[src/rtl/rpt_ctrl.sv]
// rpt_ctrl: hardware repeat-loop controller holding a stack of nested loop descriptors.
// Optional macro RPT_ERR_EN adds a sticky rpt_err flag for overflow / end<start pushes.
`ifndef IMEMADDRW
`define IMEMADDRW 16
`endif

module rpt_ctrl #(
    parameter int AW    = `IMEMADDRW,
    parameter int CNT_W = 16,
    parameter int DEPTH = 4
) (
    input  logic                     clk,
    input  logic                     reset_b,
    input  logic                     t_cs,
    input  logic                     lock_rq,
    input  logic                     pc_init_en,
    input  logic                     jmp_pc_sel,
    input  logic [AW-1:0]            mv_PC,
    input  logic                     rpt_set,
    input  logic [AW-1:0]            rpt_start_i,
    input  logic [AW-1:0]            rpt_end_i,
    input  logic [CNT_W-1:0]         rpt_cnt_i,
    output logic                     rpt_again,
    output logic [AW-1:0]            rpt_start_addr,
    output logic                     rpt_busy,
    output logic [$clog2(DEPTH):0]   rpt_depth
`ifdef RPT_ERR_EN
    ,
    output logic                     rpt_err
`endif
);

    localparam int IW = $clog2(DEPTH);
    localparam int DW = IW + 1;

    logic [AW-1:0]    r_start [DEPTH];
    logic [AW-1:0]    r_end   [DEPTH];
    logic [CNT_W-1:0] r_rem   [DEPTH];
    logic [DW-1:0]    r_depth;

    logic [IW-1:0]    w_top;
    logic [IW-1:0]    w_push_idx;
    logic [CNT_W-1:0] w_push_cnt;
    logic             w_busy;
    logic             w_hit;
    logic             w_step;
    logic             w_dec;
    logic             w_pop;
    logic             w_full;
    logic             w_illegal;
    logic             w_push;

    // Top index wraps harmlessly when empty; every use is gated by w_busy.
    always_comb begin
        w_top      = r_depth[IW-1:0] - 1'b1;
        w_busy     = (r_depth != '0);
        w_hit      = w_busy && (mv_PC == r_end[w_top]);
        w_step     = t_cs && !lock_rq && !pc_init_en && !jmp_pc_sel;
        w_dec      = w_step && w_hit && (r_rem[w_top] > CNT_W'(1));
        w_pop      = w_step && w_hit && (r_rem[w_top] <= CNT_W'(1));
        w_full     = (r_depth == DW'(DEPTH));
`ifdef RPT_ERR_EN
        w_illegal  = (rpt_end_i < rpt_start_i);
`else
        w_illegal  = 1'b0;
`endif
        w_push     = t_cs && rpt_set && !pc_init_en && !w_full && !w_illegal;
        // A push coincident with a pop reuses the slot just vacated.
        w_push_idx = w_pop ? w_top : r_depth[IW-1:0];
        w_push_cnt = (rpt_cnt_i == '0) ? CNT_W'(1) : rpt_cnt_i;
    end

    always_comb begin
        rpt_again      = w_dec;
        rpt_start_addr = w_busy ? r_start[w_top] : '0;
        rpt_busy       = w_busy;
        rpt_depth      = r_depth;
    end

    always_ff @(posedge clk or negedge reset_b) begin
        if (!reset_b) begin
            r_depth <= '0;
            for (int unsigned i = 0; i < DEPTH; i++) begin
                r_start[i] <= '0;
                r_end[i]   <= '0;
                r_rem[i]   <= '0;
            end
        end else if (t_cs) begin
            if (pc_init_en) begin
                r_depth <= '0;
            end else begin
                if (w_dec)
                    r_rem[w_top] <= r_rem[w_top] - 1'b1;
                if (w_push) begin
                    r_start[w_push_idx] <= rpt_start_i;
                    r_end[w_push_idx]   <= rpt_end_i;
                    r_rem[w_push_idx]   <= w_push_cnt;
                end
                if (w_pop && !w_push)
                    r_depth <= r_depth - 1'b1;
                else if (w_push && !w_pop)
                    r_depth <= r_depth + 1'b1;
            end
        end
    end

`ifdef RPT_ERR_EN
    always_ff @(posedge clk or negedge reset_b) begin
        if (!reset_b) begin
            rpt_err <= 1'b0;
        end else if (t_cs) begin
            if (pc_init_en)
                rpt_err <= 1'b0;
            else if (rpt_set && (w_full || w_illegal))
                rpt_err <= 1'b1;
        end
    end
`endif

endmodule

[config.mk]
export PLATFORM = asap7
export DESIGN_NAME = rpt_ctrl
export DESIGN_NICKNAME = d
export VERILOG_FILES = /design/src/rtl/rpt_ctrl.sv
export SDC_FILE = /design/constraint.sdc
export NUM_CORES = 1
export LEC_CHECK = 0
export BUFFER_PORTS_ARGS = -buffer_cell BUFx2_ASAP7_75t_R
export CAP_MARGIN = 20
export CORE_MARGIN = 1
export CORE_UTILIZATION = 65
export CORNER = BC
export CTS_CLUSTER_DIAMETER = 20
export DETAILED_ROUTE_END_ITERATION = 16
export HOLD_SLACK_MARGIN = 12.0
export MAX_ROUTING_LAYER = M5
export PLACE_DENSITY = 0.87
export SYNTH_ARGS = -nofsm -noshare
export SYNTH_HDL_FRONTEND = slang
export SYNTH_SLANG_ARGS = --single-unit
export TNS_END_PERCENT = 50
[constraint.sdc]
# times in ps, capacitances in fF
create_clock -name clk -period 767 [get_ports clk]
set_clock_uncertainty 15 [all_clocks]
set_input_delay 153.4 -clock clk [delete_from_list [all_inputs] [get_ports clk]]
set_output_delay 153.4 -clock clk [all_outputs]
set_load 0.5 [all_outputs]
Word-level counts from Yosys, hierarchy flattened
Index checks and enable logic that the tools add are counted.
Storage, ports and cells
  register bits after elaboration: 195
  bits of input ports: 71
Operators by class
  reductions and logical operators: 26
  magnitude comparators: 6
  add/sub/neg operators: 4
  eq/ne operators: 2
  muxes and demuxes: 27
  bitwise operators: 3
Operator list (number)
  bitwise mux 64 bit: 4
  2-to-1 mux 64 bit: 4
  2-to-1 mux 16 bit: 10
  binary-select mux 16 bit (select 2 bit): 3
  demux 16 bit (select 2 bit): 2
  == test 16 bit: 1
  greater-than comparator 16 x 1 -> 1 bit, second input constant: 1
  less-or-equal comparator 16 x 1 -> 1 bit, second input constant: 1
  logical NOT 16 bit: 1
  subtractor 16 x 1 -> 16 bit, second input constant: 1
  logical AND 1 bit: 14
  2-to-1 mux 3 bit: 3
  greater-or-equal comparator 3 bit, second input constant: 2
  logical NOT 1 bit: 6
  less-than comparator 3 x 1 -> 1 bit, second input constant: 2
  NOT 2 -> 3 bit: 2
  nonzero test 3 bit: 2
  AND reduction 2 bit: 2
  adder 3 x 1 -> 3 bit, second input constant: 1
  == test 3 bit, second input constant: 1
  AND reduction 3 bit: 1
  subtractor 3 x 1 -> 3 bit, second input constant: 1
  2-to-1 mux 2 bit: 1
  subtractor 2 x 1 -> 2 bit, second input constant: 1
  NOT 1 bit: 1

Longest topological paths before layout
Gate-level depths: netlist (run 1).
  depth after elaboration: 17
  gate-level depth with buffers: 14
  gate-level depth less buffers: 9

Worst setup path after synthesis (run 1)
OpenSTA, ideal clock, no wires.
  path kind: input port to output port
  from: in t_cs
  to: out rpt_again
  buffers on the path: 1
  required time: 598.6 ps
  cell stages on the path: 7
  slack: 309.7 ps
  arrival time: 288.9 ps
  cell sequence: INVx1 > OR5x1 > NOR2x1 > AND4x1 > AND4x1 > AND4x1 > BUFx2
Between the ends
  word-level cells in the longest chain between the ends: 5
RTL lines
  start, declared: RTL line 14  | input logic t_cs,
  logical AND 1 bit (3 in series): RTL line 58  | w_step = t_cs && !lock_rq && !pc_init_en && !jmp_pc_sel;
  logical AND 1 bit (2 in series): RTL line 59  | w_dec = w_step && w_hit && (r_rem[w_top] > CNT_W'(1));
  end, declared: RTL line 23  | output logic rpt_again,
Every way passes these cells.

Final worst setup path (run 1)
  from: reg r_depth[1] (netlist: rpt_depth[1])
  to: out rpt_again
Between the ends
  word-level cells in the longest chain between the ends: 9
  elaborated cells on any way between the ends: 14
  those cells by class: add/sub: 1; order compare: 1; eq/ne: 1; mux: 6; bitwise: 1; reduce/logical: 4
RTL lines
  start, declared: RTL line 39  | logic [DW-1:0] r_depth;
  start signal, assigned: RTL line 100  | r_depth <= r_depth - 1'b1;
  start signal, assigned: RTL line 102  | r_depth <= r_depth + 1'b1;
  parallel branches: the longest is 8 deep, another holds greater-than comparator 16 x 1 -> 1 bit
  logical AND 1 bit *: RTL line 59
Mark *: on every way between the ends. The select of a mux whose other input is x is not followed.

==> results of run 1 <==
cells in the final DEF, fill, tap and decap left out, types with 11 or more instances in the layout:
cell type | netlist | layout
DFFASRHQNx1 | 195 | 195
TIEHIx1 | 1 | 195
AO21x1 | 147 | 147
INVx1 | 146 | 146
BUFx2 | 86 | 90
AND3x1 | 87 | 87
NOR2x1 | 80 | 80
NAND2x1 | 72 | 72
OA211x2 | 59 | 59
AO221x1 | 55 | 55
AND2x2 | 51 | 51
OR4x1 | 43 | 43
OA21x2 | 41 | 41
OR3x1 | 32 | 32
AND4x1 | 23 | 23
XNOR2x2 | 23 | 23
OAI21x1 | 23 | 23
OR2x2 | 19 | 19
BUFx10 | 0 | 16
AO211x2 | 11 | 11
routing by layer:
| layer | GRT usage | wire length (um) |
|---|---|---|
| M2 | 0.329 | 1260 |
| M3 | 0.292 | 1980 |
| M4 | 0.0252 | 566 |
| M5 | 0.0246 | 77 |
| M6 | - | 0 |
| M7 | - | 0 |
where the power goes:
| group | total, mW | switching (mW) | internal (mW) | leakage, nW |
|---|---|---|---|---|
| Combinational | 1.02 | 0.521 | 0.503 | 64.1 |
| Sequential | 0.766 | 0.121 | 0.645 | 22.5 |
| Clock | 0.313 | 0.171 | 0.142 | 4.72 |
final cells by class:
type                    instances  area (um2)
tie cells                     195        8.53
clock inverters                14        3.51
well taps                     118        3.44
fillers                      1319        66.9
multi-input cells             817        84.5
clock buffers                  17        3.37
flip-flops and latches        195        73.9
repair buffers                100        7.57
inverters                     146        6.39
worst paths after layout:
path                               from          to  slack [ps]  depth (start not counted)
setup reg to reg           rpt_depth[1]   r_rem[36]         167                         12
setup / recovery           rpt_depth[1]   rpt_again         144                          9
hold reg to reg               r_rem[16]   r_rem[16]          30                          1
hold / removal                r_rem[16]   r_rem[16]          30                          1
min in group asynchronous       reset_b  r_start[0]          85                          1
max in group asynchronous       reset_b   r_rem[19]         514                          2
worst max-delay path: stages, from the launching register on:
cell and delay (ps):
DFFASRHQNx1 47, BUFx6f 58, BUFx3 82, NAND2x1 10
OA211x2 30, AO21x1 18, XNOR2x2 25, AND5x1 29
AND4x1 46, BUFx2 23
flip-flops by register name, summed over array words and instances, names as in the netlist:
register	flops
r_end	64
r_rem	64
r_start	64
rpt_depth	3
kinds of logic (layout without fill, tap and decap cells):
family                    count (synthesis)  in the layout  share of synthesized area
and+or+nand+nor                         430            430                      0.229
AOI/OAI and AO/OA                       361            361                      0.237
buffers and inverters                   242            277                     0.0801
DFF                                     195            195                      0.429
xor gates and xnor gates                 26             26                     0.0242
other                                     1            195                   0.000254
==> results.toml, run 1 <==
[status]
status = "completed"

[finish]
antenna_cells = 0
syn_to_final_growth_pct = 11.0
layout.cells.non_filler = 1602
drive_gt1_frac = 0.232
nets = 1543
postLayoutCoreUtil = 0.741
stdcell_area_um2 = 191

[timing]
relSlewSlack = 0.282
timing.setup.tns_ps = 0
maxSlewViolCount = 0
hold_slack_ps = 29.8
fin_crit_ps = 623
rsz0062_at_grt = "false"
setup_viol = 0
tightestPinTransition_ps = 230
fin_ws_ps = 144
max_freq_ghz = 1.60
hold_viol_final = 0
period_share = 0.812

[logic_synthesis]
synth_most_common_cell = "DFFASRHQNx1"
yosysUniqueCellTypes = 37
synth_common_cells = "DFFASRHQNx1 (195), AO21x1 (147), INVx1 (146)"
netlist_top_cells_area = "DFFASRHQNx1 (43%), AO21x1 (7.5%), AO221x1 (4.7%)"
yosys_warnings = 1
netlist_instances = 1255
yosysSeqAreaShare = 0.429
synth_top_area_frac = 0.429
synth_top_area_cell = "DFFASRHQNx1"
synth_seq_cells = 195
syn_avg_cell_area_um2 = 0.137
syn_area_um2 = 172
async_reset_ff_frac = 1.00
synthFlopType = "DFFASRHQNx1"

[power_and_ir_drop]
power.density_nw_per_um2 = 11000
total_power_mw = 2.10
ir_drop_mv = 4.65
leakagePower_nw = 91.3

[cts]
postCtsResizedCells = 0
cts_setup_buffers = 0
cts.clk_slew.worst_paths_ps = 15
htree_levels = 4
cts_buffers = 17
cts_sinks = 195
clock_latency_ps = 66
cts-root-buf = "BUFx4"
cts_hold_buffers = 0
ctsLongestPathBuffers = 2
cts_tree = "done"

[route]
drtIter0Drc = 456
post_drt_wl_per_cell_um = 2.43
via_per_inst = 8.30
wirelength_mm = 3.89
drc_errors = 0
route.vias.total = 13299
ant_nets = 0
dr.pass1.iters = 4

[global_routing]
grt_pass1_wl_mm = 6.08
grt.total_usage = 0.179
grt_overflow = 0
grt_max_degree = 136
grt_pass1_vias = 11802

[placement]
placedInstanceArea_um2 = 184
routabilityCongestion = 0.668
place_inst = 1571
placement.io_buffers = 91
post-place-ws_ps = 186
place_hpwl_mm = 2.44

[floorplan]
die_area_um2 = 334
dieHeight_um = 18.3
rows = 59
dieWidth_um = 18.3
pin_count = 92
coreArea_um2 = 258
start_util = 0.667

[setup_path]
cp.required_ps = 599
cp.arrival_ps = 455
critPathLaunchType = "flop"
cp-end-kind = "output port"
cp_max_fo = 135
critPathKind = "reg -> out"

[min_path]
hp-class = "reg -> reg"

[flow_run]
maxCapViolCount = 0
(Power assumes the default switching activity.)
==> run 2, diff against run 1 <==
--- a/config.mk
+++ b/config.mk
@@ -5,16 +5,17 @@
 export SDC_FILE = /design/constraint.sdc
 export NUM_CORES = 1
 export LEC_CHECK = 0
+export ABC_AREA = 1
 export BUFFER_PORTS_ARGS = -buffer_cell BUFx2_ASAP7_75t_R
 export CAP_MARGIN = 20
 export CORE_MARGIN = 1
-export CORE_UTILIZATION = 65
+export CORE_UTILIZATION = 56
 export CORNER = BC
 export CTS_CLUSTER_DIAMETER = 20
 export DETAILED_ROUTE_END_ITERATION = 16
 export HOLD_SLACK_MARGIN = 12.0
 export MAX_ROUTING_LAYER = M5
-export PLACE_DENSITY = 0.87
+export PLACE_DENSITY = 0.79
 export SYNTH_ARGS = -nofsm -noshare
 export SYNTH_HDL_FRONTEND = slang
 export SYNTH_SLANG_ARGS = --single-unit
==> constraint.sdc (replaced) <==
# times in ps, capacitances in fF
create_clock -name clk -period 525 [get_ports clk]
set_clock_uncertainty 15 [all_clocks]
set_input_delay 105 -clock clk [delete_from_list [all_inputs] [get_ports clk]]
set_output_delay 105 -clock clk [all_outputs]
set_load 0.5 [all_outputs]
==> run 2 against run 1 <==
  * Count of clock-buffer cells in the layout up 1
  * Non-clock buffer count up 35
  * Design area up 21%
  * Global-route usage down 2.3 points
  * Worst hold slack worse by 5.8 ps
  * Critical path depth up 1
  * Utilization down 12 points
  * Clock power up 48%
  * Combinational power about the same
  * Largest cell class unchanged
  * Largest power group is now sequential cells
==> results.toml, run 2 <==
[route]
drtIter0Drc = 219
wirelength_mm = 4.44
via_per_inst = 7.23
route.vias.total = 14078
m2Wirelength_mm = 1.56
wl_m4_um = 473
ant_nets = 0
m3_length_mm = 2.32
dr.pass1.iters = 4
drc_errors = 0
post_drt_wl_per_cell_um = 2.28

[finish]
nets = 1864
antenna_cells = 0
reg_top3 = "r_end x64, r_rem x64, r_start x64"
drive_gt1_frac = 0.173
final_cell_mix = "NAND2x1 (329), NOR2x1 (225), DFFASRHQNx1 (195), TIEHIx1 (195), OAI21x1 (162)"
layout.cells.non_filler = 1948
syn_to_final_growth_pct = 9.56
final_common_cell = "NAND2x1"

[global_routing]
grt.total_usage = 0.157
grt_pass1_vias = 13259
grt_max_degree = 75
grt_pass1_wl_mm = 7.00
grt_overflow = 0

[timing]
maxSlewViolCount = 0
period_share = 0.971
setup_viol = 0
fin_crit_ps = 510
tightestPinTransition_ps = 242
timing.setup.tns_ps = 0
max_freq_ghz = 1.96
hold_viol_final = 0
relSlewSlack = 0.242
rsz0062_at_grt = "false"

[cts]
cts_setup_buffers = 0
cts_tree = "done"
cts_hold_buffers = 0
cts_buffers = 17
cts_sinks = 195
cts.clk_slew.worst_paths_ps = 16
clock_latency_ps = 69
cts-root-buf = "BUFx4"
ctsLongestPathBuffers = 2
postCtsResizedCells = 0
htree_levels = 4

[logic_synthesis]
yosysSeqAreaShare = 0.350
synth_most_common_cell = "NAND2x1"
synth_top_area_cell = "DFFASRHQNx1"
netlist_top_cells_area = "DFFASRHQNx1 (35%), NAND2x1 (14%), NOR2x1 (9.3%)"
netlist_instances = 1538
async_reset_ff_frac = 1.00
synth_seq_cells = 195
yosysUniqueCellTypes = 35
syn_avg_cell_area_um2 = 0.137
synth_common_cells = "NAND2x1 (329), NOR2x1 (225), DFFASRHQNx1 (195)"
syn_area_um2 = 211
synth_top_area_frac = 0.350
synthFlopType = "DFFASRHQNx1"
yosys_warnings = 1

[setup_path]
reg2reg_depth = 18
r2r_start = "rpt_depth[1]"
cp.arrival_ps = 390
critPathLaunchType = "flop"
slowest_delay_ps = 84
cp.required_ps = 405
critPathKind = "reg -> out"
cp-end-kind = "output port"
cp_max_fo = 11
crit_chain = "NOR2x2 -> BUFx3 -> NAND2x1 -> OAI21x1 -> NOR2x1 -> INVx1 -> AOI21x1 -> AND4x1 -> AND5x1 -> BUFx2"
ff2ff_setup_slack_ps = 36
rr_endpoint = "r_start[61]"
crit_slowest_cell = "DFFASRHQNx1"

[placement]
routabilityCongestion = 0.712
place_hpwl_mm = 3.19
place_inst = 1916
placement.io_buffers = 91

[floorplan]
rows = 71
dieHeight_um = 21.4
dieWidth_um = 21.4
die_area_um2 = 459
pin_count = 92
coreArea_um2 = 372
start_util = 0.569

[min_path]
hold_end = "r_end[58]"
hp-class = "reg -> reg"
hp-start = "r_end[58]"
hold_path_depth = 1

[power_and_ir_drop]
leakagePower_nw = 126
ir_drop_mv = 3.84
power.density_nw_per_um2 = 10900

[status]
status = "completed"

[flow_run]
maxCapViolCount = 0
run 2: logic make-up after synthesis:
family	count (synthesis)	synth area share
other cells	1	0.000207
flops	195	0.350
xor+xnor	18	0.0137
compound gates	336	0.193
simple gates	740	0.359
buf+inv	248	0.0843
run 2: layout make-up:
cell class,count,area [um2]
tap,142,4.14
multi-input combinational,1094,120
clock buffer,18,3.44
clock inverter,14,3.50
fill,1968,140
tie,195,8.53
sequential,195,73.9
timing repair buffer,135,11.4
inverter,155,7.01
run 2: worst max-delay path, delay by kind of cell (launching register included):
family | cells | cell delay (ps)
flops | 1 | 84
simple gates | 5 | 131
buf+inv | 3 | 62
compound gates | 2 | 34
run 2: worst max-delay path by stage:
stage,slack (ps),endpoint,start
finish,15,rpt_again,rpt_depth[1]
global route,4,rpt_again,rpt_depth[1]
floorplan,159,r_rem[41],rpt_depth[0]
CTS,15,rpt_again,rpt_depth[1]
detailed placement,55,r_end[12],rpt_depth[1]
global placement,59,r_start[1],rpt_depth[1]
run 2: per-layer routing:
metal	part of all wire	track usage
M3	0.52	0.254
M4	0.11	0.0300
M6	0	-
M5	0.020	0.0210
M7	0	-
M2	0.35	0.279
run 2: per-stage QoR:
step                      hold slack, ps  worst slack [ps]  cell area, um2   util  total power, mW
after CTS                           23.8              15.0             232  0.623             2.53
after detailed placement            23.7              54.9             225  0.604             2.07
final                               24.0              15.1             232  0.623             2.52
after global placement              23.1              59.2             225  0.604             2.05
after floorplan                     21.8               159             220      -             1.93
after global routing                24.9              3.57             232  0.623             2.60
run 2: where the power goes:
part	switching [mW]	leakage, nW	internal [mW]	total, mW
Clock	0.254	4.76	0.211	0.464
Sequential	0.228	22.9	0.811	1.04
Combinational	0.627	98.1	0.394	1.02
Total	1.11	126	1.42	2.52
==> run 3, diff against run 2 <==
--- a/config.mk
+++ b/config.mk
@@ -9,13 +9,14 @@
 export BUFFER_PORTS_ARGS = -buffer_cell BUFx2_ASAP7_75t_R
 export CAP_MARGIN = 20
 export CORE_MARGIN = 1
-export CORE_UTILIZATION = 56
+export CORE_UTILIZATION = 57
 export CORNER = BC
+export CTS_BUF_LIST = BUFx8_ASAP7_75t_R
 export CTS_CLUSTER_DIAMETER = 20
 export DETAILED_ROUTE_END_ITERATION = 16
 export HOLD_SLACK_MARGIN = 12.0
 export MAX_ROUTING_LAYER = M5
-export PLACE_DENSITY = 0.79
+export PLACE_DENSITY = 0.8
 export SYNTH_ARGS = -nofsm -noshare
 export SYNTH_HDL_FRONTEND = slang
 export SYNTH_SLANG_ARGS = --single-unit
==> run 3 against run 2 <==
  * Register-to-register slack gained 15 ps
  * Via count grew 0.72%
  * Maximum frequency grew 2.6%
  * Sequential cell count is the same
  * Power shrank 1.5%
  * Clock power shrank 8.8%
  * Non-clock buffer count grew 1
  * Largest cell class unchanged
  * Critical path type unchanged
  * Die area shrank 1.6%
==> results.toml, run 3 (synthesis gave the netlist of run 2 again) <==
[status]
status = "completed"

[cts]
cts_hold_buffers = 0
clock_latency_ps = 53
cts-root-buf = "BUFx8"
postCtsResizedCells = 0
htree_levels = 4
cts_sinks = 195
cts.clk_slew.worst_paths_ps = 15
cts_buffers = 17
cts_tree = "done"
ctsLongestPathBuffers = 2
cts_setup_buffers = 0

[finish]
drive_gt1_frac = 0.173
nets = 1865
seqCellArea_um2 = 73.9
reg_top3 = "r_end x64, r_rem x64, r_start x64"
antenna_cells = 0
final_common_cell = "NAND2x1"
postLayoutCoreUtil = 0.626
multi_input_area_um2 = 120
final_cell_mix = "NAND2x1 (329), NOR2x1 (225), DFFASRHQNx1 (195), TIEHIx1 (195), OAI21x1 (162)"
syn_to_final_growth_pct = 9.22
layout.cells.non_filler = 1949
num-fill-cells = 1928

[global_routing]
grt_overflow = 0
grt_pass1_vias = 13206
grt_max_degree = 88
grt.total_usage = 0.161
grt_pass1_wl_mm = 7.08

[timing]
relSlewSlack = 0.272
rsz0062_at_grt = "false"
period_share = 0.947
timing.setup.tns_ps = 0
setup_viol = 0
fin_ws_ps = 27.9
fin_crit_ps = 497
max_freq_ghz = 2.01
hold_viol_final = 0
tightestPinTransition_ps = 233
maxSlewViolCount = 0

[floorplan]
dieHeight_um = 21.3
pin_count = 92
die_area_um2 = 452
start_util = 0.574
dieWidth_um = 21.3
coreArea_um2 = 369
rows = 71

[route]
dr.pass1.iters = 4
via_per_inst = 7.28
wirelength_mm = 4.51
m3_length_mm = 2.34
route.vias.total = 14180
wl_m4_um = 492
drc_errors = 0
m2Wirelength_mm = 1.60
drtIter0Drc = 279
ant_nets = 0
post_drt_wl_per_cell_um = 2.31

[flow_run]
maxCapViolCount = 0

[setup_path]
cp_max_fo = 40
cp-end-kind = "output port"
timing.critical_path.buf_inv = 2
cpLargestDelayFamily = "simple AND/OR/NAND/NOR gates"
crit_slowest_cell = "NOR2x2"
slowest_delay_ps = 63
crit_chain = "BUFx6f -> NOR2x2 -> NAND2x1 -> NAND2x1 -> OAI21x1 -> NAND2x2 -> NOR2x2 -> AND4x1 -> AND5x1 -> BUFx2"
critPathLaunchType = "flop"
critPathKind = "reg -> out"
cp.required_ps = 405
cp.arrival_ps = 377

[power_and_ir_drop]
ir_drop_mv = 3.17
clkPwrFrac = 0.170
internal_power_mw = 1.40
combPwrFrac = 0.411
leakagePower_nw = 126
power.density_nw_per_um2 = 10800
p_seq_frac = 0.419
sw_frac_of_total = 0.439
switchingPower_mw = 1.09

[placement]
routabilityCongestion = 0.708
place_inst = 1917
placement.io_buffers = 91
place_hpwl_mm = 3.27
post-place-ws_ps = 61.7

[min_path]
hp-class = "reg -> reg"
## run 3: path summary, 6_finish.rpt
path                              startpoint   endpoint  slack [ps]  cells past startpoint
worst max-delay path            rpt_depth[1]  rpt_again          28                     10
worst min-delay path               r_end[30]  r_end[30]          24                      1
worst max register to register  rpt_depth[1]  r_rem[12]          51                     16
worst min register to register     r_end[30]  r_end[30]          24                      1
max in group asynchronous            reset_b  r_rem[59]         310                      2
min in group asynchronous            reset_b  r_rem[45]          59                      1
## run 3: worst reg2reg max path: stages (launching register included)
cell and delay, ps:
DFFASRHQNx1 58, BUFx6f 41, NOR2x2 72, AOI22x1 38
NAND3x1 11, NAND2x1 15, NOR2x1 15, NAND2x2 15
NOR2x2 17, NAND3x2 22, NAND2x1 13, NAND2x2 19
INVx3 13, NOR2x2 31, BUFx3 37, AOI21x1 17
NAND2x2 11
## run 3: cell type report
| cell class | instances | share of cell area |
|---|---|---|
| repair buffers | 136 | 0.0505 |
| tie cells | 195 | 0.0369 |
| well taps | 142 | 0.0179 |
| clock buffers | 20 | 0.0152 |
| multi-input cells | 1094 | 0.518 |
| flip-flops and latches | 195 | 0.320 |
| inverters | 155 | 0.0304 |
| clock inverters | 12 | 0.0109 |
## run 3: metal layers
layer | GRT usage | part of all wire | vias to the layer above
M7 | - | 0 | -
M6 | - | 0 | 0
M5 | 0.0195 | 0.016 | 0
M4 | 0.0278 | 0.11 | 90
M3 | 0.259 | 0.52 | 889
M2 | 0.293 | 0.36 | 8002
M1 | - | - | 5199
## run 3: metrics by stage
stage	hold slack (ps)	instance area [um2]	power (mW)
3_5_place_dp	23.4	225	2.07
5_1_grt	24.2	231	2.56
2_1_floorplan	21.8	220	1.93
3_3_place_gp	23.1	225	2.05
6_report	24.0	231	2.49
4_1_cts	23.6	231	2.48
## run 3: power groups by stage
stage | registers [mW] | clock network [mW] | logic [mW]
after floorplan | 1.02 | 0 | 0.907
after global placement | 1.05 | 0 | 1.00
after detailed placement | 1.05 | 0 | 1.02
after CTS | 1.04 | 0.424 | 1.02
after global routing | 1.05 | 0.439 | 1.07
final | 1.04 | 0.423 | 1.02
